===== config.mk =====
export PLATFORM = asap7
export DESIGN_NAME = hazard1_lsu
export DESIGN_NICKNAME = d
export VERILOG_FILES = /design/src/rtl/hazard1_lsu_pkg.sv /design/src/rtl/hazard1_lsu_extend.sv /design/src/rtl/hazard1_lsu.sv
export SDC_FILE = /design/constraint.sdc
export NUM_CORES = 1
export LEC_CHECK = 0
export ABC_AREA = 1
export BUFFER_PORTS_ARGS = -buffer_cell BUFx2_ASAP7_75t_R
export CAP_MARGIN = 0
export CORE_MARGIN = 1.2
export CORE_UTILIZATION = 35
export CORNER = TC
export CTS_BUF_LIST = BUFx8_ASAP7_75t_R
export DETAILED_ROUTE_END_ITERATION = 8
export PLACE_DENSITY = 0.6
export SETUP_SLACK_MARGIN = 50.0
export SLEW_MARGIN = 20
export SYNTH_ARGS = -nofsm -noshare
export SYNTH_HDL_FRONTEND = slang
export SYNTH_SLANG_ARGS = --single-unit

===== constraint.sdc =====
# times in ps, capacitances in fF
create_clock -name clk -period 230 [get_ports clk]
set_clock_uncertainty 5 [all_clocks]
set_input_delay 11.5 -clock clk [delete_from_list [all_inputs] [get_ports clk]]
set_output_delay 11.5 -clock clk [all_outputs]
set_load 1 [all_outputs]

===== src/rtl/hazard1_lsu_pkg.sv =====
// rtl/hazard1_lsu_pkg.sv - shared AHB encodings, LSU state type and request decode helpers
package hazard1_lsu_pkg;

  localparam logic [1:0] HTRANS_IDLE   = 2'b00;
  localparam logic [1:0] HTRANS_NONSEQ = 2'b10;

  localparam logic [1:0] HSIZE_B = 2'b00;
  localparam logic [1:0] HSIZE_H = 2'b01;
  localparam logic [1:0] HSIZE_W = 2'b10;

  typedef enum logic [1:0] {
    LSU_IDLE = 2'd0,
    LSU_ADDR = 2'd1,
    LSU_DATA = 2'd2
  } lsu_state_e;

  // Size 3 does not exist on RV32; stores have no unsigned variant.
  function automatic logic funct3_illegal(input logic wr, input logic [2:0] f3);
    return (f3[1:0] == 2'b11) || (wr && f3[2]);
  endfunction

  function automatic logic addr_misaligned(input logic [1:0] size, input logic [1:0] a);
    return ((size == HSIZE_H) && a[0]) || ((size == HSIZE_W) && (a != 2'b00));
  endfunction

endpackage


===== src/rtl/hazard1_lsu_extend.sv =====
// rtl/hazard1_lsu_extend.sv - selects the load lane from hrdata and sign/zero-extends it
module hazard1_lsu_extend
  import hazard1_lsu_pkg::*;
(
  input  logic [31:0] hrdata,
  input  logic [1:0]  addr,
  input  logic [1:0]  size,
  input  logic        is_unsigned,
  output logic [31:0] rdata
);

  logic [7:0]  byte_v;
  logic [15:0] half_v;

  always_comb begin
    byte_v = hrdata[7:0];
    case (addr)
      2'd1:    byte_v = hrdata[15:8];
      2'd2:    byte_v = hrdata[23:16];
      2'd3:    byte_v = hrdata[31:24];
      default: byte_v = hrdata[7:0];
    endcase
    half_v = addr[1] ? hrdata[31:16] : hrdata[15:0];

    case (size)
      HSIZE_B: rdata = {{24{~is_unsigned & byte_v[7]}}, byte_v};
      HSIZE_H: rdata = {{16{~is_unsigned & half_v[15]}}, half_v};
      default: rdata = hrdata;
    endcase
  end

endmodule


===== src/rtl/hazard1_lsu.sv =====
// rtl/hazard1_lsu.sv - Hazard1 load/store unit, one AHB-Lite access at a time
// Optional: HAZARD1_LSU_ALIGN_CHECK_EN rejects misaligned H/W accesses instead of aligning them.
module hazard1_lsu
  import hazard1_lsu_pkg::*;
#(
  parameter int W_ADDR = 32,
  parameter int W_DATA = 32
) (
  input  logic              clk,
  input  logic              rst,
  input  logic              req_valid,
  output logic              req_ready,
  input  logic              req_write,
  input  logic [2:0]        req_funct3,
  input  logic [W_ADDR-1:0] req_addr,
  input  logic [W_DATA-1:0] req_wdata,
  output logic              rsp_valid,
  output logic [W_DATA-1:0] rsp_rdata,
  output logic              rsp_err,
  output logic [W_ADDR-1:0] haddr,
  output logic [1:0]        htrans,
  output logic              hwrite,
  output logic [2:0]        hsize,
  output logic [W_DATA-1:0] hwdata,
  input  logic [W_DATA-1:0] hrdata,
  input  logic              hready,
  input  logic              hresp
);

  lsu_state_e        state_q, state_d;
  logic [W_ADDR-1:0] haddr_q, haddr_d;
  logic [1:0]        htrans_q, htrans_d;
  logic              hwrite_q, hwrite_d;
  logic [1:0]        size_q, size_d;
  logic              unsigned_q, unsigned_d;
  logic [W_DATA-1:0] hwdata_q, hwdata_d;
  logic              rsp_valid_q, rsp_valid_d;
  logic              rsp_err_q, rsp_err_d;
  logic [W_DATA-1:0] rsp_rdata_q, rsp_rdata_d;

  logic              req_bad;
  logic [W_ADDR-1:0] addr_aligned;
  logic [W_DATA-1:0] wdata_lanes;
  logic [W_DATA-1:0] load_data;

  hazard1_lsu_extend u_extend (
    .hrdata      (hrdata),
    .addr        (haddr_q[1:0]),
    .size        (size_q),
    .is_unsigned (unsigned_q),
    .rdata       (load_data)
  );

  always_comb begin
`ifdef HAZARD1_LSU_ALIGN_CHECK_EN
    req_bad = funct3_illegal(req_write, req_funct3) ||
              addr_misaligned(req_funct3[1:0], req_addr[1:0]);
`else
    req_bad = funct3_illegal(req_write, req_funct3);
`endif

    // When misalignment is rejected upstream this forcing is a no-op.
    case (req_funct3[1:0])
      HSIZE_H: addr_aligned = {req_addr[W_ADDR-1:1], 1'b0};
      HSIZE_W: addr_aligned = {req_addr[W_ADDR-1:2], 2'b00};
      default: addr_aligned = req_addr;
    endcase

    case (req_funct3[1:0])
      HSIZE_B: wdata_lanes = {4{req_wdata[7:0]}};
      HSIZE_H: wdata_lanes = {2{req_wdata[15:0]}};
      default: wdata_lanes = req_wdata;
    endcase
  end

  always_comb begin
    state_d     = state_q;
    haddr_d     = haddr_q;
    htrans_d    = htrans_q;
    hwrite_d    = hwrite_q;
    size_d      = size_q;
    unsigned_d  = unsigned_q;
    hwdata_d    = hwdata_q;
    rsp_valid_d = 1'b0;
    rsp_err_d   = 1'b0;
    rsp_rdata_d = '0;

    case (state_q)
      LSU_IDLE: begin
        if (req_valid) begin
          if (req_bad) begin
            rsp_valid_d = 1'b1;
            rsp_err_d   = 1'b1;
          end else begin
            state_d    = LSU_ADDR;
            htrans_d   = HTRANS_NONSEQ;
            haddr_d    = addr_aligned;
            hwrite_d   = req_write;
            size_d     = req_funct3[1:0];
            unsigned_d = req_funct3[2];
            hwdata_d   = wdata_lanes;
          end
        end
      end
      LSU_ADDR: begin
        if (hready) begin
          state_d  = LSU_DATA;
          htrans_d = HTRANS_IDLE;
        end
      end
      LSU_DATA: begin
        // An AHB error's first cycle has hready=0 and simply keeps us waiting.
        if (hready) begin
          state_d     = LSU_IDLE;
          rsp_valid_d = 1'b1;
          rsp_err_d   = hresp;
          rsp_rdata_d = (!hwrite_q && !hresp) ? load_data : '0;
        end
      end
      default: begin
        state_d  = LSU_IDLE;
        htrans_d = HTRANS_IDLE;
      end
    endcase
  end

  always_ff @(posedge clk) begin
    if (rst) begin
      state_q     <= LSU_IDLE;
      haddr_q     <= '0;
      htrans_q    <= HTRANS_IDLE;
      hwrite_q    <= 1'b0;
      size_q      <= 2'b00;
      unsigned_q  <= 1'b0;
      hwdata_q    <= '0;
      rsp_valid_q <= 1'b0;
      rsp_err_q   <= 1'b0;
      rsp_rdata_q <= '0;
    end else begin
      state_q     <= state_d;
      haddr_q     <= haddr_d;
      htrans_q    <= htrans_d;
      hwrite_q    <= hwrite_d;
      size_q      <= size_d;
      unsigned_q  <= unsigned_d;
      hwdata_q    <= hwdata_d;
      rsp_valid_q <= rsp_valid_d;
      rsp_err_q   <= rsp_err_d;
      rsp_rdata_q <= rsp_rdata_d;
    end
  end

  assign req_ready = (state_q == LSU_IDLE);
  assign haddr     = haddr_q;
  assign htrans    = htrans_q;
  assign hwrite    = hwrite_q;
  assign hsize     = {1'b0, size_q};
  assign hwdata    = hwdata_q;
  assign rsp_valid = rsp_valid_q;
  assign rsp_err   = rsp_err_q;
  assign rsp_rdata = rsp_rdata_q;

endmodule


## Yosys cells after proc, flatten, opt, wreduce, memory -nomap -nowiden

Cells that the tools add are included.

| operators by class | value |
|---|---|
| equality and inequality tests | 13 |
| bitwise operators | 7 |
| mux-type cells | 19 |
| reductions and logical operators | 12 |

Operators with widths:

| cell | number |
|---|---|
| $pmux W32 S2 | 2 |
| $pmux W8 S3 | 1 |
| $mux W16 | 1 |
| $mux W2 | 6 |
| $pmux W2 S3 | 2 |
| $eq A2 B2 Y1 const B | 5 |
| $eq A2 B1 Y1 const B | 4 |
| $ne A2 B2 Y1 const B | 4 |
| $reduce_and A4 Y1 | 2 |
| $logic_not A2 Y1 | 3 |
| $not A1 Y1 | 5 |
| $mux W1 | 4 |
| $pmux W1 S2 | 2 |
| $pmux W2 S2 | 1 |
| $reduce_or A4 Y1 | 1 |
| $reduce_and A3 Y1 | 1 |
| $and A1 B1 Y1 | 2 |
| $logic_and A1 B1 Y1 | 2 |
| $logic_not A1 Y1 | 2 |
| $logic_or A1 B1 Y1 | 1 |

| storage, ports and cells | value |
|---|---|
| bits in registers | 106 |
| input port bits | 105 |
| output and inout port bits | 105 |

## Longest topological paths before layout

Gate-level depths: netlist of run 1.

| logic depth | value |
|---|---|
| depth in word-level cells | 5 |
| depth in mapped cells | 9 |

## Modules after synthesis

Synthesis of run 1 repeated with hierarchy kept, for this count alone.

| second synthesis, totals | value |
|---|---|
| cells, all modules | 648 |
| area total of the unflattened synthesis | 81.152 um2 |

By module, submodules not included:

| module | area each (um2) | cells an instance | instances |
|---|---|---|---|
| hazard1_lsu | 65.523 | 511 | 1 |
| hazard1_lsu_extend | 15.630 | 137 | 1 |

## Least setup slack after synthesis of run 1

No wires, ideal clock.

| timing path | value |
|---|---|
| kind | register to register |
| start point | register state_q[1] |
| end point | register rsp_rdata_q[10], in the netlist rsp_rdata[10] |
| data arrival time | 222.1 ps |
| path buffers | 2 |
| clock period less this slack | 248.7 ps |
| path slack | -18.7 ps |
| data required time | 203.4 ps |
| stages on the path, launching flop included | 8 |
| path through | DFFHQNx1 > INVx1 > AND3x1 > INVx1 > OR2x2 > BUFx3 > BUFx3 > AOI21x1 |

| on the way | value |
|---|---|
| cells in the longest elaborated chain, start to end | 3 |

Ends and longest elaborated chain:

| what | line | text |
|---|---|---|
| start: declaration | hazard1_lsu.sv:30 | `lsu_state_e state_q, state_d;` |
| start signal: assignment | hazard1_lsu.sv:140 | `state_q <= state_d;` |
| $eq A2 B2 Y1 | hazard1_lsu.sv:88 | `case (state_q)` |
| $not A1 Y1 (no source line) | n/a |  |
| $reduce_or A4 Y1 (no source line) | n/a |  |
| end signal: assignment | hazard1_lsu.sv:149 | `rsp_rdata_q <= rsp_rdata_d;` |
| end: declaration | hazard1_lsu.sv:39 | `logic [W_DATA-1:0] rsp_rdata_q, rsp_rdata_d;` |

Every way passes these cells.
A chain may end at the register's enable or synchronous reset.

## Worst setup path after layout of run 1

| timing path | value |
|---|---|
| start point | register haddr_q[1], in the netlist haddr[1] |
| end point | register rsp_rdata_q[21], in the netlist rsp_rdata[21] |

| on the way | value |
|---|---|
| cells in the longest elaborated chain, start to end | 4 |
| elaborated cells on any way between the ends | 8 |
| classes of those cells | eq/ne: 3; mux: 3; bitwise: 2 |

Ends and longest elaborated chain:

| what | line | text |
|---|---|---|
| start: declaration | hazard1_lsu.sv:31 | `logic [W_ADDR-1:0] haddr_q, haddr_d;` |
| start signal: assignment | hazard1_lsu.sv:141 | `haddr_q <= haddr_d;` |
| $eq A2 B2 Y1 or $eq A2 B1 Y1 (tied branches) | hazard1_lsu_extend.sv:17 | `case (addr)` |
| $pmux W8 S3 | hazard1_lsu_extend.sv:17 |  |
| $and A1 B1 Y1 | hazard1_lsu_extend.sv:26 | `HSIZE_B: rdata = {{24{~is_unsigned & byte_v[7]}}, byte_v};` |
| $pmux W32 S2 (*) | hazard1_lsu_extend.sv:25 | `case (size)` |

Every way passes the cells marked *; elsewhere a longest branch is shown, timed or not.

==> summary.txt, run 1 <==
Run status
  – Status: finished, violations left
  – Failing checks: negative setup slack

Clock tree
  – Clock buffer depth: 2
  – Num CTS Buffers: 9
  – CTS Sinks: 105
  – CTS root buf: BUFx8
  – Clk pin slew, worst setup/hold paths: 21 ps
  – CTS tree: done
  – Clock Latency Late Sink: 56 ps
  – H-tree depth: 3

Synthesis
  – Syn Area/Cell: 0.123 um^2
  – Yosys cell types: 26
  – Synth area leaders: DFFHQNx1, AOI21x1, INVx1
  – Synth Register Bits: 105
  – Synth area leader: DFFHQNx1
  – Ys Warns: 1
  – Post-synth top area share: 40.1%
  – Mapped Area: 76.4 um^2
  – Share of the yosys chip area belonging to registers: 40.1%
  – Synthesized instance count: 624

Timing
  – Worst-margin pin slew: 89.9 ps
  – Fmax: 4340 MHz
  – Final setup viols: 1
  – Minimum clock period: 230 ps
  – Final Max Slew Viols: 0
  – Setup_tns: -0.302 ps
  – Unrepaired setup endpoints after global routing: true
  – Final Hold Vio Count: 0
  – Final Cycle Share: 100%
  – Max-slew headroom: 71.9%
  – Hold_ws: 3.18 ps
  – Setup WS post-layout: -0.302 ps

Setup path
  – Crit path required time: 269 ps
  – Worst setup EP type: flop
  – R2R cell count: 9
  – Reg-to-Reg Start: haddr[1]
  – Maximum fanout along the worst path: 10
  – CP Launch Type: flop
  – CP Class: flop to flop
  – RR Endpoint: rsp_rdata[21]
  – Reg-to-reg slack, setup: -0.3 ps
  – Worst EP arrival: 269 ps
  – Critical Path Start: haddr[1]

Final layout
  – Non-Filler Instances: 1179
  – Net count, final: 1172
  – Commonest non-fill, non-tap cell in the layout: BUFx2
  – Multi-input logic area: 37.8 um^2
  – Final core occ: 55.9%
  – Most frequent cells in the layout: BUFx2, INVx1, AOI21x1, DFFHQNx1, AO21x1
  – Synthesis-to-finish area growth: 56.6%
  – Share of layout cells above drive strength 1: 54.4%
  – Final Instance Area: 120 um^2
  – Number of fillers in the final layout: 1084
  – Antenna diodes: 0
  – Register area: 30.6 um^2

Die
  – Core area: 214 um^2
  – # rows: 54
  – Die width: 17.2 um
  – Starting density of the core: 35.7%
  – Boundary Pins: 210
  – Die area: 295 um^2
  – Die height: 17.2 um

Detailed routing
  – First-iteration detailed-routing DRC count: 68
  – Drt total wl: 2.16 mm
  – 1st-pass router iterations: 4
  – DRC: 0
  – Avg WL per Cell: 1.83 um
  – Antenna Violating Nets Remaining: 0
  – Vias per cell: 5.87
  – Routed vias: 6922

Place
  – Area after DPL: 95.8 um^2
  – DP HPWL: 1.49 mm
  – Final Wtd Congestion: 0.536
  – Post-Place Cells: 937
  – IO Port Bufs: 207
  – Post-placement setup slack: -5.59 ps

Hold path
  – Hold Path Depth: 3
  – Min-delay worst type: input port to flop
  – End point of the worst hold path: state_q[1]
  – Hold_sp: hready

Power
  – Total chip power: 1.40 mW
  – LEAKAGE: 118 nW
  – Maximum vdd drop: 3960 uV
  – Power Density: 11700 mW/mm^2

GRT
  – First-pass GRT wire length: 3.30 mm
  – Total track usage: 8.60%
  – Grt total ovfl: 0
  – Largest net degree at the start of global routing: 29
  – Vias in the first global route: 6608

Run
  – Max Cap Violations: 0
-- layer usage --
layer	track usage (%)	vias up	wire length (um)	part of all wire, %
M1	-	2843	-	-
M2	18.7	3533	817	38
M3	17.1	427	1030	48
M4	3.26	117	208	9.7
M5	2.83	2	97	4.5
M6	0	0	0	0
M7	0	-	0	0
-- kinds of logic after synthesis --
logic type | count (synthesis) | synth area share, %
compound gates | 227 | 32.5
buf+inv | 162 | 11.9
flops | 105 | 40.1
other cells | 1 | 0.0572
simple gates | 129 | 15.5
-- sequential cells by signal, summed over array words and instances (netlist names) --
signal      count
haddr          32
rsp_err         1
htrans          1
unsigned_q      1
state_q         2
hwrite          1
rsp_rdata      32
rsp_valid       1
hwdata         32
size_q          2
-- report_power, final --
part	internal, mW	switching, mW
Clock	0.152	0.209
Combinational	0.227	0.206
Sequential	0.583	0.0201
-- final cells by class --
cell class / count / area share (%)
clock buffers: 9 / 1.32
clock inverters: 6 / 0.889
inverters: 122 / 4.71
multi-input cells: 357 / 31.6
flip-flops and latches: 105 / 25.6
well taps: 108 / 2.63
tie cells: 2 / 0.0731
repair buffers: 470 / 33.2
-- what timing repair did --
action,CTS,global route
cloned,9,5
hold buffers,174,0
pin swaps,18,12
hold endpoints to repair,99,0
resized for setup,59,24
endpoints found under the setup margin,108,108
setup buffers,21,18
-- critical path, cell delays in order (launching register included) --
cell and delay, ps:
DFFHQNx1 59, BUFx6f 29, INVx8 9, NAND2x2 11
NAND2x2 16, NAND2x2 11, NAND2x2 14, AOI21x1 15
BUFx6f 30, AOI21x1 15
-- cell usage after synthesis --
cell,n
INVx1,118
AOI21x1,109
DFFHQNx1,105
NAND2x1,53
AO21x1,50
AND2x2,40
OAI21x1,33
OA21x2,27
BUFx2,22
NOR2x1,14
BUFx3,11
NAND2x2,8
AND3x1,7
AOI22x1,5
BUFx4f,4
INVx2,3
OR3x1,3
BUFx6f,2
NOR2x2,2
OA211x2,2
AOI211x1,1
BUFx12f,1
INVx8,1
OR2x2,1
OR4x1,1
TIELOx1,1
-- how the worst max path moves through the flow --
stage / to / slack [ps]
floorplan: rsp_rdata[21] / -17
global placement: rsp_rdata[20] / -3
detailed placement: rsp_rdata[20] / -6
CTS: rsp_rdata[20] / 1
global route: rsp_rdata[21] / -8
finish: rsp_rdata[21] / -0.3
No activity file was read; power rests on OpenSTA's default activity.
==> run 2, diff against run 1 <==
- SETUP_SLACK_MARGIN: 50.0 -> not set
- SLEW_MARGIN: 20 -> not set
==> summary.txt, run 2 (synthesized netlist as in run 1, its figures left out) <==
Final layout
  – Register area: 30.6 um^2
  – Antenna diodes: 0
  – Final Instance Area: 112 um^2
  – Synthesis-to-finish area growth: 46.4%
  – Number of fillers in the final layout: 1142
  – Multi-input logic area: 36.9 um^2
  – Non-Filler Instances: 1135
  – Share of layout cells above drive strength 1: 51.4%
  – Most frequent cells in the layout: BUFx2, INVx1, AOI21x1, DFFHQNx1, NAND2x1
  – Net count, final: 1127
  – Commonest non-fill, non-tap cell in the layout: BUFx2

Timing
  – Final Cycle Share: 101%
  – Final Max Slew Viols: 0
  – Fmax: 4290 MHz
  – Final Hold Vio Count: 0
  – Final setup viols: 15
  – Worst-margin pin slew: 85.6 ps
  – Setup WS post-layout: -3.11 ps
  – Unrepaired setup endpoints after global routing: true
  – Max-slew headroom: 73.3%
  – Minimum clock period: 233 ps
  – Setup_tns: -29.0 ps

Die
  – # rows: 54
  – Die area: 295 um^2
  – Boundary Pins: 210
  – Die height: 17.2 um
  – Die width: 17.2 um
  – Starting density of the core: 35.7%
  – Core area: 214 um^2

Clock tree
  – CTS Sinks: 105
  – Clock Latency Late Sink: 56 ps
  – Clock buffer depth: 2
  – CTS tree: done
  – Clk pin slew, worst setup/hold paths: 21 ps
  – H-tree depth: 3
  – CTS root buf: BUFx8
  – Num CTS Buffers: 9

Run status
  – Failing checks: negative setup slack
  – Status: finished, violations left

Power
  – LEAKAGE: 102 nW
  – Total chip power: 1.33 mW
  – Power Density: 11900 mW/mm^2
  – Maximum vdd drop: 5660 uV

Hold path
  – Hold Path Depth: 5
  – Hold_sp: req_wdata[17]
  – Min-delay worst type: input port to flop
  – End point of the worst hold path: hwdata[17]

GRT
  – Largest net degree at the start of global routing: 55
  – M2 usage: 18.6%
  – Vias in the first global route: 6486
  – First-pass GRT wire length: 3.23 mm
  – GRT M4 Usage: 3.41%
  – GRT Max-Usage Layer: M2
  – Grt total ovfl: 0
  – GR Layer Usage M3: 15.9%
  – Total track usage: 8.33%

Run
  – Max Cap Violations: 0

Setup path
  – Crit path required time: 269 ps
  – Critical path's slowest cell: DFFHQNx1
  – Worst setup EP type: flop
  – CP Class: flop to flop
  – CP Launch Type: flop
  – Reg-to-Reg Start: haddr[1]
  – Critical Path Start: haddr[1]
  – R2R cell count: 9
  – Reg-to-reg slack, setup: -3 ps
  – Crit-path max cell delay: 58 ps
  – Worst EP arrival: 272 ps
  – Cell Chain, Critical Path: BUFx6f -> INVx8 -> NAND2x2 -> NAND2x2 -> NAND2x2 -> NAND2x2 -> AOI21x1 -> BUFx6f -> AOI21x1
  – Most used cell, CP: NAND2x2
  – RR Endpoint: rsp_rdata[28]
  – Maximum fanout along the worst path: 11

Place
  – Area after DPL: 95.7 um^2
  – Final Wtd Congestion: 0.549
  – Post-placement setup slack: -6.22 ps
  – DP HPWL: 1.50 mm
  – Post-Place Cells: 938
  – IO Port Bufs: 207

Detailed routing
  – 1st-pass router iterations: 4
  – Wire length on M3: 941 um
  – Vias per cell: 5.77
  – DRC: 0
  – M4 wire length: 222 um
  – Routed length on M2: 804 um
  – Antenna Violating Nets Remaining: 0
  – First-iteration detailed-routing DRC count: 111
  – Avg WL per Cell: 1.81 um
  – Drt total wl: 2.06 mm
  – Routed vias: 6549
[run 2: cell count changes in the layout (fill, tap and decap cells not counted), sizes merged]
cell     delta
BUF        -44
INV         +2
NAND2       -1
CKINVDC     -1
[run 2: area by class of cell]
cell class,instances,area share [%]
Clock buffer,9,1.41
Clock inverter,7,0.690
Inverter,122,4.92
Multi-Input combinational cell,356,33.0
Sequential cell,105,27.4
Tap cell,108,2.81
Tie cell,2,0.0781
Timing Repair Buffer,426,29.8
[run 2: worst max path at each step]
stage                                to  slack (ps)
after floorplan           rsp_rdata[21]         -17
after global placement    rsp_rdata[29]          -3
after detailed placement  rsp_rdata[28]          -6
after CTS                 rsp_rdata[11]          -3
after global routing      rsp_rdata[21]         -11
final                     rsp_rdata[28]          -3
[run 2: timing repair]
item	in CTS	in global routing
setup endpoints to repair	25	42
hold endpoints to repair	100	0
hold buffers	176	0
pin swaps	0	5
resized for setup	2	9
gates cloned	0	2
setup buffers	2	2
[run 2: layer usage]
| metal | part of all wire [%] | vias to the layer above |
|---|---|---|
| M1 | - | 2753 |
| M2 | 39 | 3297 |
| M3 | 46 | 396 |
| M4 | 11 | 103 |
| M5 | 4.3 | 0 |
| M6 | 0 | 0 |
| M7 | 0 | - |
[run 2: critical path: cells and delay by family, from the launching register on]
kind	cells	cell delay, ps
buffers and inverters	3	67
flip-flops	1	58
AND/OR/NAND/NOR	4	54
AO/OA/AOI/OAI	2	32
[run 2: power by group]
group / internal (mW) / switching, mW / leakage, nW
combinational: 0.191 / 0.190 / 76.2
sequential: 0.584 / 0.0206 / 23.4
clock: 0.148 / 0.200 / 2.78
[run 2: through the flow]
step	utilization (%)	hold WS, ps
6_report	52.3	2.11
5_1_grt	52.3	0.657
4_1_cts	51.8	0.781
3_5_place_dp	44.7	31.0
3_3_place_gp	44.7	30.9
2_1_floorplan	-	8.85
==> run 3, diff against run 2 <==
- MAX_ROUTING_LAYER: not set -> M5
- PLACE_DENSITY: 0.6 -> not set
- clock period: 230 -> 190 ps (I/O delays scaled with it)
==> summary.txt, run 3 (synthesized netlist as in run 1, its figures left out) <==
Clock tree
  – CTS Sinks: 105
  – Num CTS Buffers: 9
  – Clock buffer depth: 2
  – CTS root buf: BUFx8
  – CTS tree: done
  – H-tree depth: 3
  – Clock Latency Late Sink: 55 ps
  – Clk pin slew, worst setup/hold paths: 21 ps

Detailed routing
  – Routed vias: 6828
  – Drt total wl: 2.13 mm
  – Wire length on M3: 1.01 mm
  – Antenna Violating Nets Remaining: 0
  – DRC: 0
  – M4 wire length: 187 um
  – Vias per cell: 5.80
  – 1st-pass router iterations: 3
  – Routed length on M2: 834 um
  – First-iteration detailed-routing DRC count: 93
  – Avg WL per Cell: 1.81 um

Setup path
  – Reg-to-reg slack, setup: -40 ps
  – Worst setup EP type: flop
  – Maximum fanout along the worst path: 15
  – Crit-path max cell delay: 62 ps
  – CP Class: flop to flop
  – R2R cell count: 6
  – Reg-to-Reg Start: state_q[1]
  – Critical path buffers and inverters: 2
  – Critical path's top delay family: flip-flops
  – RR Endpoint: hwdata[17]
  – Stages on the worst setup path: 6
  – Setup crit end: hwdata[17]
  – Critical path's slowest cell: DFFHQNx1
  – Critical Path Start: state_q[1]
  – Crit path required time: 225 ps
  – Cell Chain, Critical Path: AND3x4 -> NAND2x2 -> BUFx6f -> BUFx24 -> AO21x1 -> AOI21x1
  – Worst EP arrival: 265 ps
  – CP Launch Type: flop

GRT
  – Total track usage: 11.1%
  – Grt total ovfl: 0
  – First-pass GRT wire length: 3.26 mm
  – Vias in the first global route: 6551
  – Largest net degree at the start of global routing: 44

Final layout
  – Final Instance Area: 121 um^2
  – Register area: 30.6 um^2
  – Antenna diodes: 0
  – Net count, final: 1171
  – Synthesis-to-finish area growth: 57.8%
  – Multi-input logic area: 37.8 um^2
  – Non-Filler Instances: 1178
  – Share of layout cells above drive strength 1: 54.3%
  – Commonest non-fill, non-tap cell in the layout: BUFx2
  – Number of fillers in the final layout: 1123
  – Most frequent cells in the layout: BUFx2, INVx1, AOI21x1, DFFHQNx1, BUFx3

Power
  – LEAKAGE: 121 nW
  – Total chip power: 1.69 mW
  – Power Density: 14000 mW/mm^2
  – Maximum vdd drop: 6320 uV

Die
  – Core area: 214 um^2
  – Die area: 295 um^2
  – Die width: 17.2 um
  – Boundary Pins: 210
  – # rows: 54
  – Starting density of the core: 35.7%
  – Die height: 17.2 um

Timing
  – Fmax: 4350 MHz
  – Setup WS post-layout: -39.7 ps
  – Final setup viols: 105
  – Max-slew headroom: 70.5%
  – Final Hold Vio Count: 0
  – Worst-margin pin slew: 94.4 ps
  – Final Cycle Share: 121%
  – Minimum clock period: 230 ps
  – Unrepaired setup endpoints after global routing: true
  – Final Max Slew Viols: 0

Place
  – Area after DPL: 99.2 um^2
  – Final Wtd Congestion: 0.574
  – IO Port Bufs: 207
  – DP HPWL: 1.51 mm
  – Post-Place Cells: 966

Run status
  – Failing checks: negative setup slack
  – Status: finished, violations left

Hold path
  – Min-delay worst type: input port to flop

Run
  – Max Cap Violations: 0
-- run 3: what timing repair did --
item                                   4_1_cts  5_1_grt
gates resized for setup                     30       39
hold buffers                               166        1
setup buffers                                9       11
setup endpoints to repair                  106      108
endpoints found under the hold margin       98        1
gates cloned                                 4        8
pin swaps                                   14       19
-- run 3: power breakdown --
group	switching (mW)	internal, mW	total (mW)	leakage [nW]
logic	0.250	0.289	0.540	95.2
clock network	0.233	0.191	0.424	2.82
registers	0.0236	0.707	0.731	23.4
-- run 3: metal layers --
layer,track usage [%],part of all wire (%)
M5,2.87,4.7
M7,-,0
M4,3.11,8.8
M2,18.8,39
M6,-,0
M3,16.7,47
-- run 3: worst min-delay path, stage by stage --
cell and delay (ps):
BUFx2 15, BUFx2 17, BUFx2 18, OAI21x1 11
AOI21x1 8
-- run 3: cell type report --
type | instances | area share [%]
Timing Repair Buffer | 469 | 34.1
Clock inverter | 5 | 0.326
Multi-Input combinational cell | 357 | 31.3
Tap cell | 108 | 2.61
Clock buffer | 10 | 1.45
Inverter | 122 | 4.69
Sequential cell | 105 | 25.4
Tie cell | 2 | 0.0725
-- run 3: worst min path at each step --
stage / from / end / depth (start not counted) / slack (ps)
after global placement: req_addr[1] / haddr[1] / 3 / 27
after CTS: req_addr[28] / haddr[28] / 5 / 0.2
after floorplan: req_addr[1] / haddr[1] / 2 / 7
after detailed placement: req_addr[1] / haddr[1] / 3 / 27
final: req_addr[9] / haddr[9] / 5 / 2
after global routing: req_addr[28] / haddr[28] / 5 / 1
-- run 3: per-stage QoR --
stage | hold slack (ps) | utilization (%) | worst slack [ps] | setup TNS [ps]
3_5_place_dp | 26.8 | 46.3 | -38.1 | -3154
5_1_grt | 1.32 | 56.3 | -46.6 | -3773
4_1_cts | 0.174 | 54.3 | -37.2 | -2981
2_1_floorplan | 6.85 | - | -56.8 | -4396
3_3_place_gp | 26.8 | 46.3 | -36.6 | -3009
6_report | 1.86 | 56.3 | -39.7 | -3031
